--- config.mk ---
export PLATFORM = ihp-sg13g2
export DESIGN_NAME = fetch_controller
export DESIGN_NICKNAME = d
export VERILOG_FILES = /design/src/rtl/fetch_controller.sv
export SDC_FILE = /design/constraint.sdc
export NUM_CORES = 1
export LEC_CHECK = 0
export BUFFER_PORTS_ARGS = -buffer_cell sg13g2_buf_2
export CAP_MARGIN = 20
export CORE_AREA = 18 18 162 165
export CTS_BUF_LIST = sg13g2_buf_8
export DETAILED_ROUTE_END_ITERATION = 16
export DIE_AREA = 0 0 180 183
export PLACE_DENSITY = 0.65
export SLEW_MARGIN = 10
export SYNTH_ARGS = -nofsm -noshare
export SYNTH_HDL_FRONTEND = slang
export SYNTH_SLANG_ARGS = --single-unit
--- constraint.sdc ---
create_clock -name CLK -period 2.4 [get_ports CLK]
set_clock_uncertainty 0.15 [all_clocks]
set_input_delay 0 -clock CLK [delete_from_list [all_inputs] [get_ports CLK]]
set_output_delay 0 -clock CLK [all_outputs]
set_load 0.02 [all_outputs]
--- src/rtl/fetch_controller.sv ---
// ============================================================================
//  Module   : fetch_controller
//  Purpose  : Instruction-fetch sequencer. Owns the program counter and picks
//             each cycle between advance-by-4, stall hold, or MEM redirect.
//             Raises pipeline flush pulses on redirect and, on fetching the
//             halt word, drains the pipeline before declaring halt.
//  Ports    : CLK, RESET (async, active-low)
//             stall_req, PCSrc, PC_next_jumpOrBranch[31:0], instruction[31:0]
//             currentPC[31:0], PCPlus4[31:0], fetch_en, instr_valid,
//             flush_IF_ID, flush_ID_EX, flush_EX_MEM, misalign_err, halted,
//             cycle_count[31:0]
//  Revision : 1.0 - initial release
// ============================================================================
`default_nettype none

module fetch_controller #(
   parameter logic [31:0] RESET_PC     = 32'h0000_0000,
   parameter logic [31:0] HALT_WORD    = 32'hFFFF_FFFF,
   parameter int          DRAIN_CYCLES = 4
) (
   input  logic        CLK,
   input  logic        RESET,
   input  logic        stall_req,
   input  logic        PCSrc,
   input  logic [31:0] PC_next_jumpOrBranch,
   input  logic [31:0] instruction,
   output logic [31:0] currentPC,
   output logic [31:0] PCPlus4,
   output logic        fetch_en,
   output logic        instr_valid,
   output logic        flush_IF_ID,
   output logic        flush_ID_EX,
   output logic        flush_EX_MEM,
   output logic        misalign_err,
   output logic        halted,
   output logic [31:0] cycle_count
);

   typedef enum logic [1:0] {
      S_RUN    = 2'd0,
      S_DRAIN  = 2'd1,
      S_HALTED = 2'd2
   } state_t;

   localparam logic [3:0] DRAIN_INIT = 4'(DRAIN_CYCLES - 1);

   state_t      state_q, state_d;
   logic [31:0] pc_q, pc_d;
   logic [3:0]  drain_cnt_q, drain_cnt_d;
   logic        misalign_q, misalign_d;
   logic [31:0] cycle_q;
   logic        flush_w;

   // ------------------------------------------------------------------------
   // State registers
   // ------------------------------------------------------------------------
   always_ff @(posedge CLK or negedge RESET) begin
      if (!RESET) begin
         state_q     <= S_RUN;
         pc_q        <= RESET_PC;
         drain_cnt_q <= 4'd0;
         misalign_q  <= 1'b0;
      end else begin
         state_q     <= state_d;
         pc_q        <= pc_d;
         drain_cnt_q <= drain_cnt_d;
         misalign_q  <= misalign_d;
      end
   end

   // Cycle counter runs until halt and saturates rather than wrapping.
   always_ff @(posedge CLK or negedge RESET) begin
      if (!RESET) begin
         cycle_q <= 32'd0;
      end else if (state_q != S_HALTED && cycle_q != 32'hFFFF_FFFF) begin
         cycle_q <= cycle_q + 32'd1;
      end
   end

   // ------------------------------------------------------------------------
   // Next-state and output logic
   // ------------------------------------------------------------------------
   always_comb begin
      state_d     = state_q;
      pc_d        = pc_q;
      drain_cnt_d = drain_cnt_q;
      misalign_d  = misalign_q;
      fetch_en    = 1'b0;
      instr_valid = 1'b0;
      flush_w     = 1'b0;

      case (state_q)
         S_RUN, S_DRAIN: begin
            if (PCSrc) begin
               // Redirect wins over everything; in DRAIN it also means the
               // halt word was on the wrong path, so resume fetching.
               pc_d        = {PC_next_jumpOrBranch[31:2], 2'b00};
               flush_w     = 1'b1;
               fetch_en    = 1'b1;
               state_d     = S_RUN;
               drain_cnt_d = 4'd0;
               if (PC_next_jumpOrBranch[1:0] != 2'b00) begin
                  misalign_d = 1'b1;
               end
            end else if (state_q == S_DRAIN) begin
               // stall_req is irrelevant while draining.
               if (drain_cnt_q == 4'd0) begin
                  state_d = S_HALTED;
               end else begin
                  drain_cnt_d = drain_cnt_q - 4'd1;
               end
            end else if (stall_req) begin
               // Hold PC; halt word is deliberately not examined here.
            end else if (instruction == HALT_WORD) begin
               // Let the halt word itself enter ID, then stop fetching.
               fetch_en    = 1'b1;
               instr_valid = 1'b1;
               state_d     = S_DRAIN;
               drain_cnt_d = DRAIN_INIT;
            end else begin
               fetch_en    = 1'b1;
               instr_valid = 1'b1;
               pc_d        = pc_q + 32'd4;
            end
         end
         default: begin
            // HALTED: frozen until reset.
         end
      endcase
   end

   assign currentPC    = pc_q;
   assign PCPlus4      = pc_q + 32'd4;
   assign flush_IF_ID  = flush_w;
   assign flush_ID_EX  = flush_w;
   assign flush_EX_MEM = flush_w;
   assign misalign_err = misalign_q;
   assign halted       = (state_q == S_HALTED);
   assign cycle_count  = cycle_q;

endmodule

`default_nettype wire
==> results.cfg, run 1 <==
[clock_tree]
ctsResizeCount = 0
clk_latency_ns = 0.23
cts_buffers = 17
cts_tree = done
clockBufferDepth = 2
clockRootBuffer = buf_8
cts_sinks = 69
htree_levels = 4
clkSlewWorstSetupHoldPaths_ns = 0.03

[pwr]
ir_drop_mv = 6.459
power_density_nw_per_um2 = 296.0
power_w = 0.003152
p_leak_nw = 690.2

[synthesis]
synth_common_cells = 69 x dfrbpq_1, 49 x o21ai_1, 46 x xnor2_1
synth_top_cell_by_area = dfrbpq_1
syn_inst = 543
synthFlopType = dfrbpq_1
yosysUniqueCellTypes = 33
syn_avg_cell_area_sq_um = 14.98
synth_area_leaders = dfrbpq_1 42%, xnor2_1 8.2%, o21ai_1 5.5%
synth_seq_area_share_pct = 41.56
synth_area_sq_um = 8134
netlist.area_leader.share_pct = 41.56
yosysMostFrequentCell = dfrbpq_1
ys_seq_elements = 69
yosysWarnings = 1

[run]
cap_violations = 0

[floorplan]
coreArea_sq_um = 20620
die_w_um = 180
io_pins = 171
rows = 38
die_h_um = 183
fp.dieArea_sq_um = 32940
start_util_pct = 39.46
tapCellCount = 0

[sta]
post-route-period-util_pct = 81.35
fin_ws_ns = 0.4476
fmax_mhz = 512.2
rsz0062_at_grt = false
slew_viol_final = 0
min_period_ns = 1.952
hold_violations = 0
max-slew-margin-rel_pct = 83.24
tightest_slew_ns = 0.4202
drv_fanout = 1
finalSetupTns_ns = 0
finalSetupViolCount = 0

[route]
drt_wl_total_um = 21480
wl_per_cell_um = 27.61
drt_drc_violations_left = 0
vias = 4785
dr.pass1.iters = 6
via_per_inst = 6.150
drtIter0Drc = 241
drtAntennaViolNets = 0

[layout]
area_growth_pct = 30.94
post-route-util_pct = 51.66
final_nets = 837
drive_gt1_share_pct = 24.29
stdcell_count = 778
antenna-diode-count = 0

[setup_path]
cp_max_fo = 8
cp_data_required_time_ns = 2.25
start_kind = flop
path_class = flop to output port
endpoint_kind = output port
cp_data_arrival_time_ns = 1.80

[status]
outcome = finished, violations left
violations = fanout limit

[placement]
place_congestion = 0.5688
dp_slack_ns = 0.5685
port-buffer-count = 166
place_hpwl_um = 16770
dp.cells = 713

[grt]
grt_pass1_wl_um = 33120
antenna_found_initial = 0
grt_start_max_net_pins = 17
grtUsageTotal_pct = 8.657
grt_pass1_vias = 4852
grt_overflow = 0

[worst_hold_path]
holdCritPathClass = primary input to flop
[placed cells by master (no fill, tap or decap), types with 17 or more instances in the layout]
cell and n:
nand2_1 33, nand4_1 35, buf_8 17, nor3_1 28
o21ai_1 49, inv_1 42, buf_1 48, dfrbpq_1 69
buf_2 166, xnor2_1 46, nand3_1 37, a22oi_1 31
and2_1 17, nor2_1 26, dlygate4sd3_1 37
[critical path: stages, from the launching register on]
cell and delay (ns):
dfrbpq_1 0.24, nand3_1 0.36, nor3_2 0.34, and2_1 0.26, nand3_1 0.16, xnor2_1 0.12
buf_2 0.10
[layout make-up]
type	instances	area [sq um]
clock buffers	17	401.0
clock inverters	11	59.88
fillers	1185	9965
inverters	31	168.7
multi-input cells	394	4139
flip-flops and latches	69	3380
tie cells	4	29.03
repair buffers	252	2473
[worst paths after layout]
kind	startpoint	to	slack [ns]	cells past startpoint
worst max register to register	state_q[1]	misalign_err	0.52	8
worst min register to register	misalign_err	misalign_err	0.13	1
min in group asynchronous	RESET	currentPC[20]	0.24	2
max in group asynchronous	RESET	cycle_count[17]	1.19	5
worst min-delay path	instruction[24]	drain_cnt_q[1]	0.07	6
worst max-delay path	currentPC[7]	PCPlus4[23]	0.45	6
[logic make-up (layout without fill, tap and decap cells)]
group | count (synthesis) | in the layout | share of synthesized area [%]
buffers and inverters | 79 | 311 | 7.474
XOR/XNOR | 57 | 57 | 10.17
AND/OR/NAND/NOR | 229 | 229 | 26.44
AO/OA/AOI/OAI | 101 | 101 | 12.70
other | 1 | 4 | 0.08924
flip-flops | 69 | 69 | 41.56
multiplexers | 7 | 7 | 1.562
[sequential cells by signal, indices dropped and copies added, names as in the netlist]
register and cells:
currentPC 30, cycle_count 32, drain_cnt_q 4, misalign_err 1, state_q 2
[power by group]
part	internal [W]	total (W)	switching, W
Combinational	0.000252	0.000574	0.000322
Sequential	0.00162	0.00170	0.0000777
Clock	0.000529	0.000876	0.000347
[what timing repair did]
| item | CTS | global route |
|---|---|---|
| setup endpoints to repair | 0 | 0 |
| hold endpoints to repair | 38 | 0 |
| hold buffers | 37 | 0 |
| setup buffers | 0 | 0 |
[metal layers]
metal	part of all wire, %	vias up	routed length, um	GRT usage [%]
Metal5	0	-	0	0
Metal4	2.2	0	470	0.08260
Metal3	43	97	9285	13.18
Metal2	55	2272	11720	22.58
Metal1	-	2416	-	-
[per-stage QoR]
step / hold slack, ns / instance area [sq um]
final: 0.06869 / 10650
after global placement: 0.05279 / 9585
after global routing: 0.08811 / 10650
after detailed placement: 0.05984 / 9585
after floorplan: -0.05299 / 8156
after CTS: 0.04942 / 10650
Power figures use the tool's default switching activity.
==> run 2, diff against run 1 <==
PLACE_DENSITY = 0.67   (was 0.65)
clock period = 1.7 ns   (was 2.4 ns; I/O delays follow)
==> run 2 against run 1 <==
Sequential power up 40%. Via count grew 4.2%. Clock-buffer cell count is the same. Flip-flop and latch count stayed put. The run still ends with fanout limit unresolved. Critical path depth increased by 2. Highest routed layer unchanged. Core utilization grew 2.2 points.
==> results.cfg, run 2 (synthesized netlist as in run 1, its figures left out) <==
[status]
outcome = finished, violations left
violations = fanout limit

[floorplan]
coreArea_sq_um = 20620
rows = 38
die_w_um = 180
tapCellCount = 0
fp.dieArea_sq_um = 32940
die_h_um = 183
io_pins = 171
start_util_pct = 39.46

[layout]
antenna-diode-count = 0
nFillCells = 1211
design_area_sq_um = 11100
final_nets = 882
layout_common_cells = 175 x buf_2, 77 x buf_1, 65 x dfrbpq_1
area_growth_pct = 36.43
drive_gt1_share_pct = 25.64
largest_reg_flops = 32
final_common_cell = buf_2

[setup_path]
ff2ff_path_depth = 5
cpMostUsedCell = buf_2
cp_data_required_time_ns = 1.55
slowest_delay_ns = 0.22
cp_data_arrival_time_ns = 1.48
path_class = flop to output port
cp_top_family = buffers and inverters
reg2reg_to = cycle_count[30]
start_kind = flop
path_cells = nand3_1 > buf_1 > nor3_2 > buf_2 > buf_4 > nand4_1 > xnor2_1 > buf_2
r2r_slack_ns = 0.14
endpoint_kind = output port
worst-path-buf-inv = 4
regToRegStartpoint = cycle_count[9]
crit_slowest_cell = dfrbpq_1
cp_max_fo = 8

[worst_hold_path]
hp-start = drain_cnt_q[3]
holdPathEnd = drain_cnt_q[2]
hold_path_depth = 2
holdCritPathClass = flop to flop

[grt]
grt_pass1_wl_um = 33930
grt_start_max_net_pins = 17
antenna_found_initial = 0
grt_pass1_vias = 4902
grt_overflow = 0
grtUsageTotal_pct = 8.909

[sta]
tightest_slew_ns = 0.2870
slew_viol_final = 0
drv_fanout = 1
fmax_mhz = 612.3
hold_violations = 0
finalSetupViolCount = 0
whs_ns = 0.1325
post-route-period-util_pct = 96.07
min_period_ns = 1.633
rsz0062_at_grt = true
max-slew-margin-rel_pct = 88.55
fin_ws_ns = 0.06678

[route]
drtAntennaViolNets = 0
via_per_inst = 6.057
drtIter0Drc = 319
drt_wl_total_um = 22340
dr.pass1.iters = 4
wl_per_cell_um = 27.14
vias = 4985
drt_drc_violations_left = 0

[pwr]
ir_drop_mv = 6.126
p_leak_nw = 661.6
power_w = 0.004469
power_density_nw_per_um2 = 402.7

[run]
cap_violations = 0

[clock_tree]
clockRootBuffer = buf_8
cts_tree = done
clkSlewWorstSetupHoldPaths_ns = 0.03
cts_sinks = 69
htree_levels = 4
clk_latency_ns = 0.22
clockBufferDepth = 2
cts_buffers = 17

[placement]
place_congestion = 0.5706
placed_area_sq_um = 9823
port-buffer-count = 166
place_hpwl_um = 17400
dp_slack_ns = 0.08369
run 2: repair_timing:
item | CTS | global route
hold buffers | 40 | 0
setup buffers | 3 | 10
endpoints found under the setup margin | 9 | 33
hold endpoints to repair | 38 | 0
resized for setup | 1 | 14
pin swaps | 2 | 9
run 2: cell type report:
class                           count  area, sq um  share of cell area [%]
Multi-Input combinational cell    394         4169                   37.57
Sequential cell                    69         3387                   30.53
Timing Repair Buffer              297         2881                   25.96
Clock buffer                       17        401.0                   3.613
Inverter                           31        168.7                   1.521
Clock inverter                     11        59.88                  0.5396
Tie cell                            4        29.03                  0.2616
run 2: tightest hold or removal path, cell delays in order (launching register included):
cell      delay (ns)
dfrbpq_1        0.17
nand3_1         0.04
o21ai_1         0.04
run 2: layer usage:
metal   vias up  wire length, um  GRT usage [%]
Metal1     2502                -              -
Metal2     2302            12100          23.77
Metal3      181             9316          13.13
Metal4        0              917         0.1239
Metal5        -                0              0
run 2: stage by stage:
stage / util [%] / instances / setup TNS, ns
finish: 53.83 / 823 / 0
global route: 53.83 / 823 / -0.09387
CTS: 53.21 / 813 / 0
detailed placement: 47.65 / 742 / 0
global placement: 47.65 / 742 / 0
floorplan: - / 546 / 0
run 2: worst max-delay path by stage:
stage / slack, ns / to / from / depth (start not counted)
after detailed placement: 0.08 / currentPC[21] / currentPC[16] / 6
final: 0.07 / PCPlus4[21] / currentPC[8] / 8
after floorplan: 0.18 / currentPC[31] / currentPC[20] / 6
after global routing: -0.03 / PCPlus4[21] / currentPC[8] / 8
after global placement: 0.11 / cycle_count[5] / cycle_count[2] / 6
after CTS: 0.002 / PCPlus4[21] / currentPC[4] / 6
run 2: power by group:
part           switching, W  internal, W
logic              0.000487     0.000381
registers         0.0000817      0.00230
clock network      0.000475     0.000746
==> run 3, diff against run 2 <==
PLACE_DENSITY = 0.65   (was 0.67)
clock period = 1.6 ns   (was 1.7 ns; I/O delays follow)
==> run 3 against run 2 <==
Non-clock buffer count grew 27. The flow still finishes with violations (fanout limit). Setup slack got worse by 0.0030 ns. Die area stayed put. Critical path type unchanged. Register-to-register slack lost 0.05 ns. Flip-flop and latch count unchanged. Highest routed layer unchanged. Via count rose by 1.7%.
==> results.cfg, run 3 (synthesized netlist as in run 1, its figures left out) <==
[clock_tree]
clk_latency_ns = 0.22
cts_buffers = 17
clockRootBuffer = buf_8
cts_tree = done
cts_sinks = 69
htree_levels = 4
clockBufferDepth = 2
clkSlewWorstSetupHoldPaths_ns = 0.03

[grt]
grt_overflow = 0
grt_start_max_net_pins = 17
antenna_found_initial = 0
grtUsageTotal_pct = 8.841
grt_pass1_vias = 4988
grt_pass1_wl_um = 33890

[sta]
rsz0062_at_grt = true
whs_ns = 0.06268
tightest_slew_ns = 0.2878
finalSetupViolCount = 0
fin_ws_ns = 0.06377
post-route-period-util_pct = 96.01
slew_viol_final = 0
max-slew-margin-rel_pct = 88.52
finalSetupTns_ns = 0
min_period_ns = 1.536
drv_fanout = 1
hold_violations = 0
fmax_mhz = 650.9

[status]
violations = fanout limit
outcome = finished, violations left

[layout]
final_common_cell = buf_2
area_growth_pct = 38.88
antenna-diode-count = 0
drive_gt1_share_pct = 25.53
design_area_sq_um = 11300
nFillCells = 1187
largest_reg_flops = 32
final_nets = 909
layout_common_cells = 176 x buf_2, 104 x buf_1, 65 x dfrbpq_1

[floorplan]
coreArea_sq_um = 20620
tapCellCount = 0
io_pins = 171
die_h_um = 183
start_util_pct = 39.46
die_w_um = 180
fp.dieArea_sq_um = 32940
rows = 38

[route]
drt_wl_total_um = 22410
drtAntennaViolNets = 0
wl_per_cell_um = 26.36
drt_drc_violations_left = 0
dr.pass1.iters = 4
vias = 5072
drtIter0Drc = 322
via_per_inst = 5.967

[setup_path]
r2r_slack_ns = 0.09
crit_slowest_cell = dfrbpq_1
cpMostUsedCell = buf_2
start_kind = flop
cp_data_arrival_time_ns = 1.39
slowest_delay_ns = 0.24
endpoint_kind = output port
path_cells = nand4_1 > buf_4 > nor4_2 > buf_2 > nand2_1 > xnor2_1 > buf_2
path_class = flop to output port
cp_max_fo = 6
cp_data_required_time_ns = 1.45

[placement]
placed_area_sq_um = 9974
port-buffer-count = 166
dp_slack_ns = 0.08010
place_congestion = 0.5833
place_hpwl_um = 17400

[worst_hold_path]
holdCritPathClass = primary input to flop

[pwr]
p_leak_nw = 649.4
ir_drop_mv = 6.081
power_density_nw_per_um2 = 425.2

[run]
cap_violations = 0
-- run 3: cell types whose count changed in the layout (fill, tap and decap cells not counted), moves of 2 or more --
cell | before | now
nand2_2 | 0 | 2
buf_8 | 18 | 20
nand2_1 | 33 | 31
dlygate4sd3_1 | 40 | 35
nor3_2 | 5 | 3
buf_1 | 77 | 104
nor3_1 | 25 | 27
buf_4 | 4 | 6
-- run 3: path summary, 6_finish.rpt --
kind,startpoint,to,cells after the start
setup reg to reg,cycle_count[8],cycle_count[30],6
hold / removal,PCSrc,currentPC[13],4
min in group asynchronous,RESET,currentPC[29],2
setup / recovery,currentPC[24],PCPlus4[28],7
hold reg to reg,cycle_count[6],cycle_count[6],1
max in group asynchronous,RESET,cycle_count[13],4
-- run 3: final cells by class --
cell class                 count  area (sq um)  area share, %
tie                            4         29.03         0.2570
clock buffer                  17         401.0          3.550
clock inverter                11         59.88         0.5300
timing repair buffer         324          3081          27.27
multi-input combinational    394          4168          36.89
sequential                    69          3387          29.99
inverter                      31         170.6          1.510
-- run 3: where the power goes --
group	switching [W]	internal (W)
registers	0.0000657	0.00244
clock network	0.000527	0.000793
logic	0.000549	0.000428
-- run 3: timing repair --
item                       CTS  global route
pin swaps                    3            17
setup endpoints to repair    5            33
setup buffers                3            22
hold endpoints to repair    36             0
resized for setup            1            17
hold buffers                35             0
-- run 3: routing by layer --
layer / track usage (%) / up-vias / routed length [um]
Metal5: 0 / - / 0
Metal4: 0 / 0 / 652
Metal3: 13.35 / 134 / 9540
Metal2: 23.28 / 2382 / 12210
Metal1: - / 2556 / -
-- run 3: stage by stage --
stage	power [W]	instances	utilization, %
6_report	0.004803	850	54.80
5_1_grt	0.004990	850	54.80
2_1_floorplan	0.003030	546	-
4_1_cts	0.004801	828	53.62
3_3_place_gp	0.003403	762	48.38
3_5_place_dp	0.003418	762	48.38
-- run 3: critical path: cells and delay by family, from the launching register on --
family / cells / cell delay [ns]
DFF: 1 / 0.24
xor gates and xnor gates: 1 / 0.12
buffers and inverters: 3 / 0.41
and+or+nand+nor: 3 / 0.40
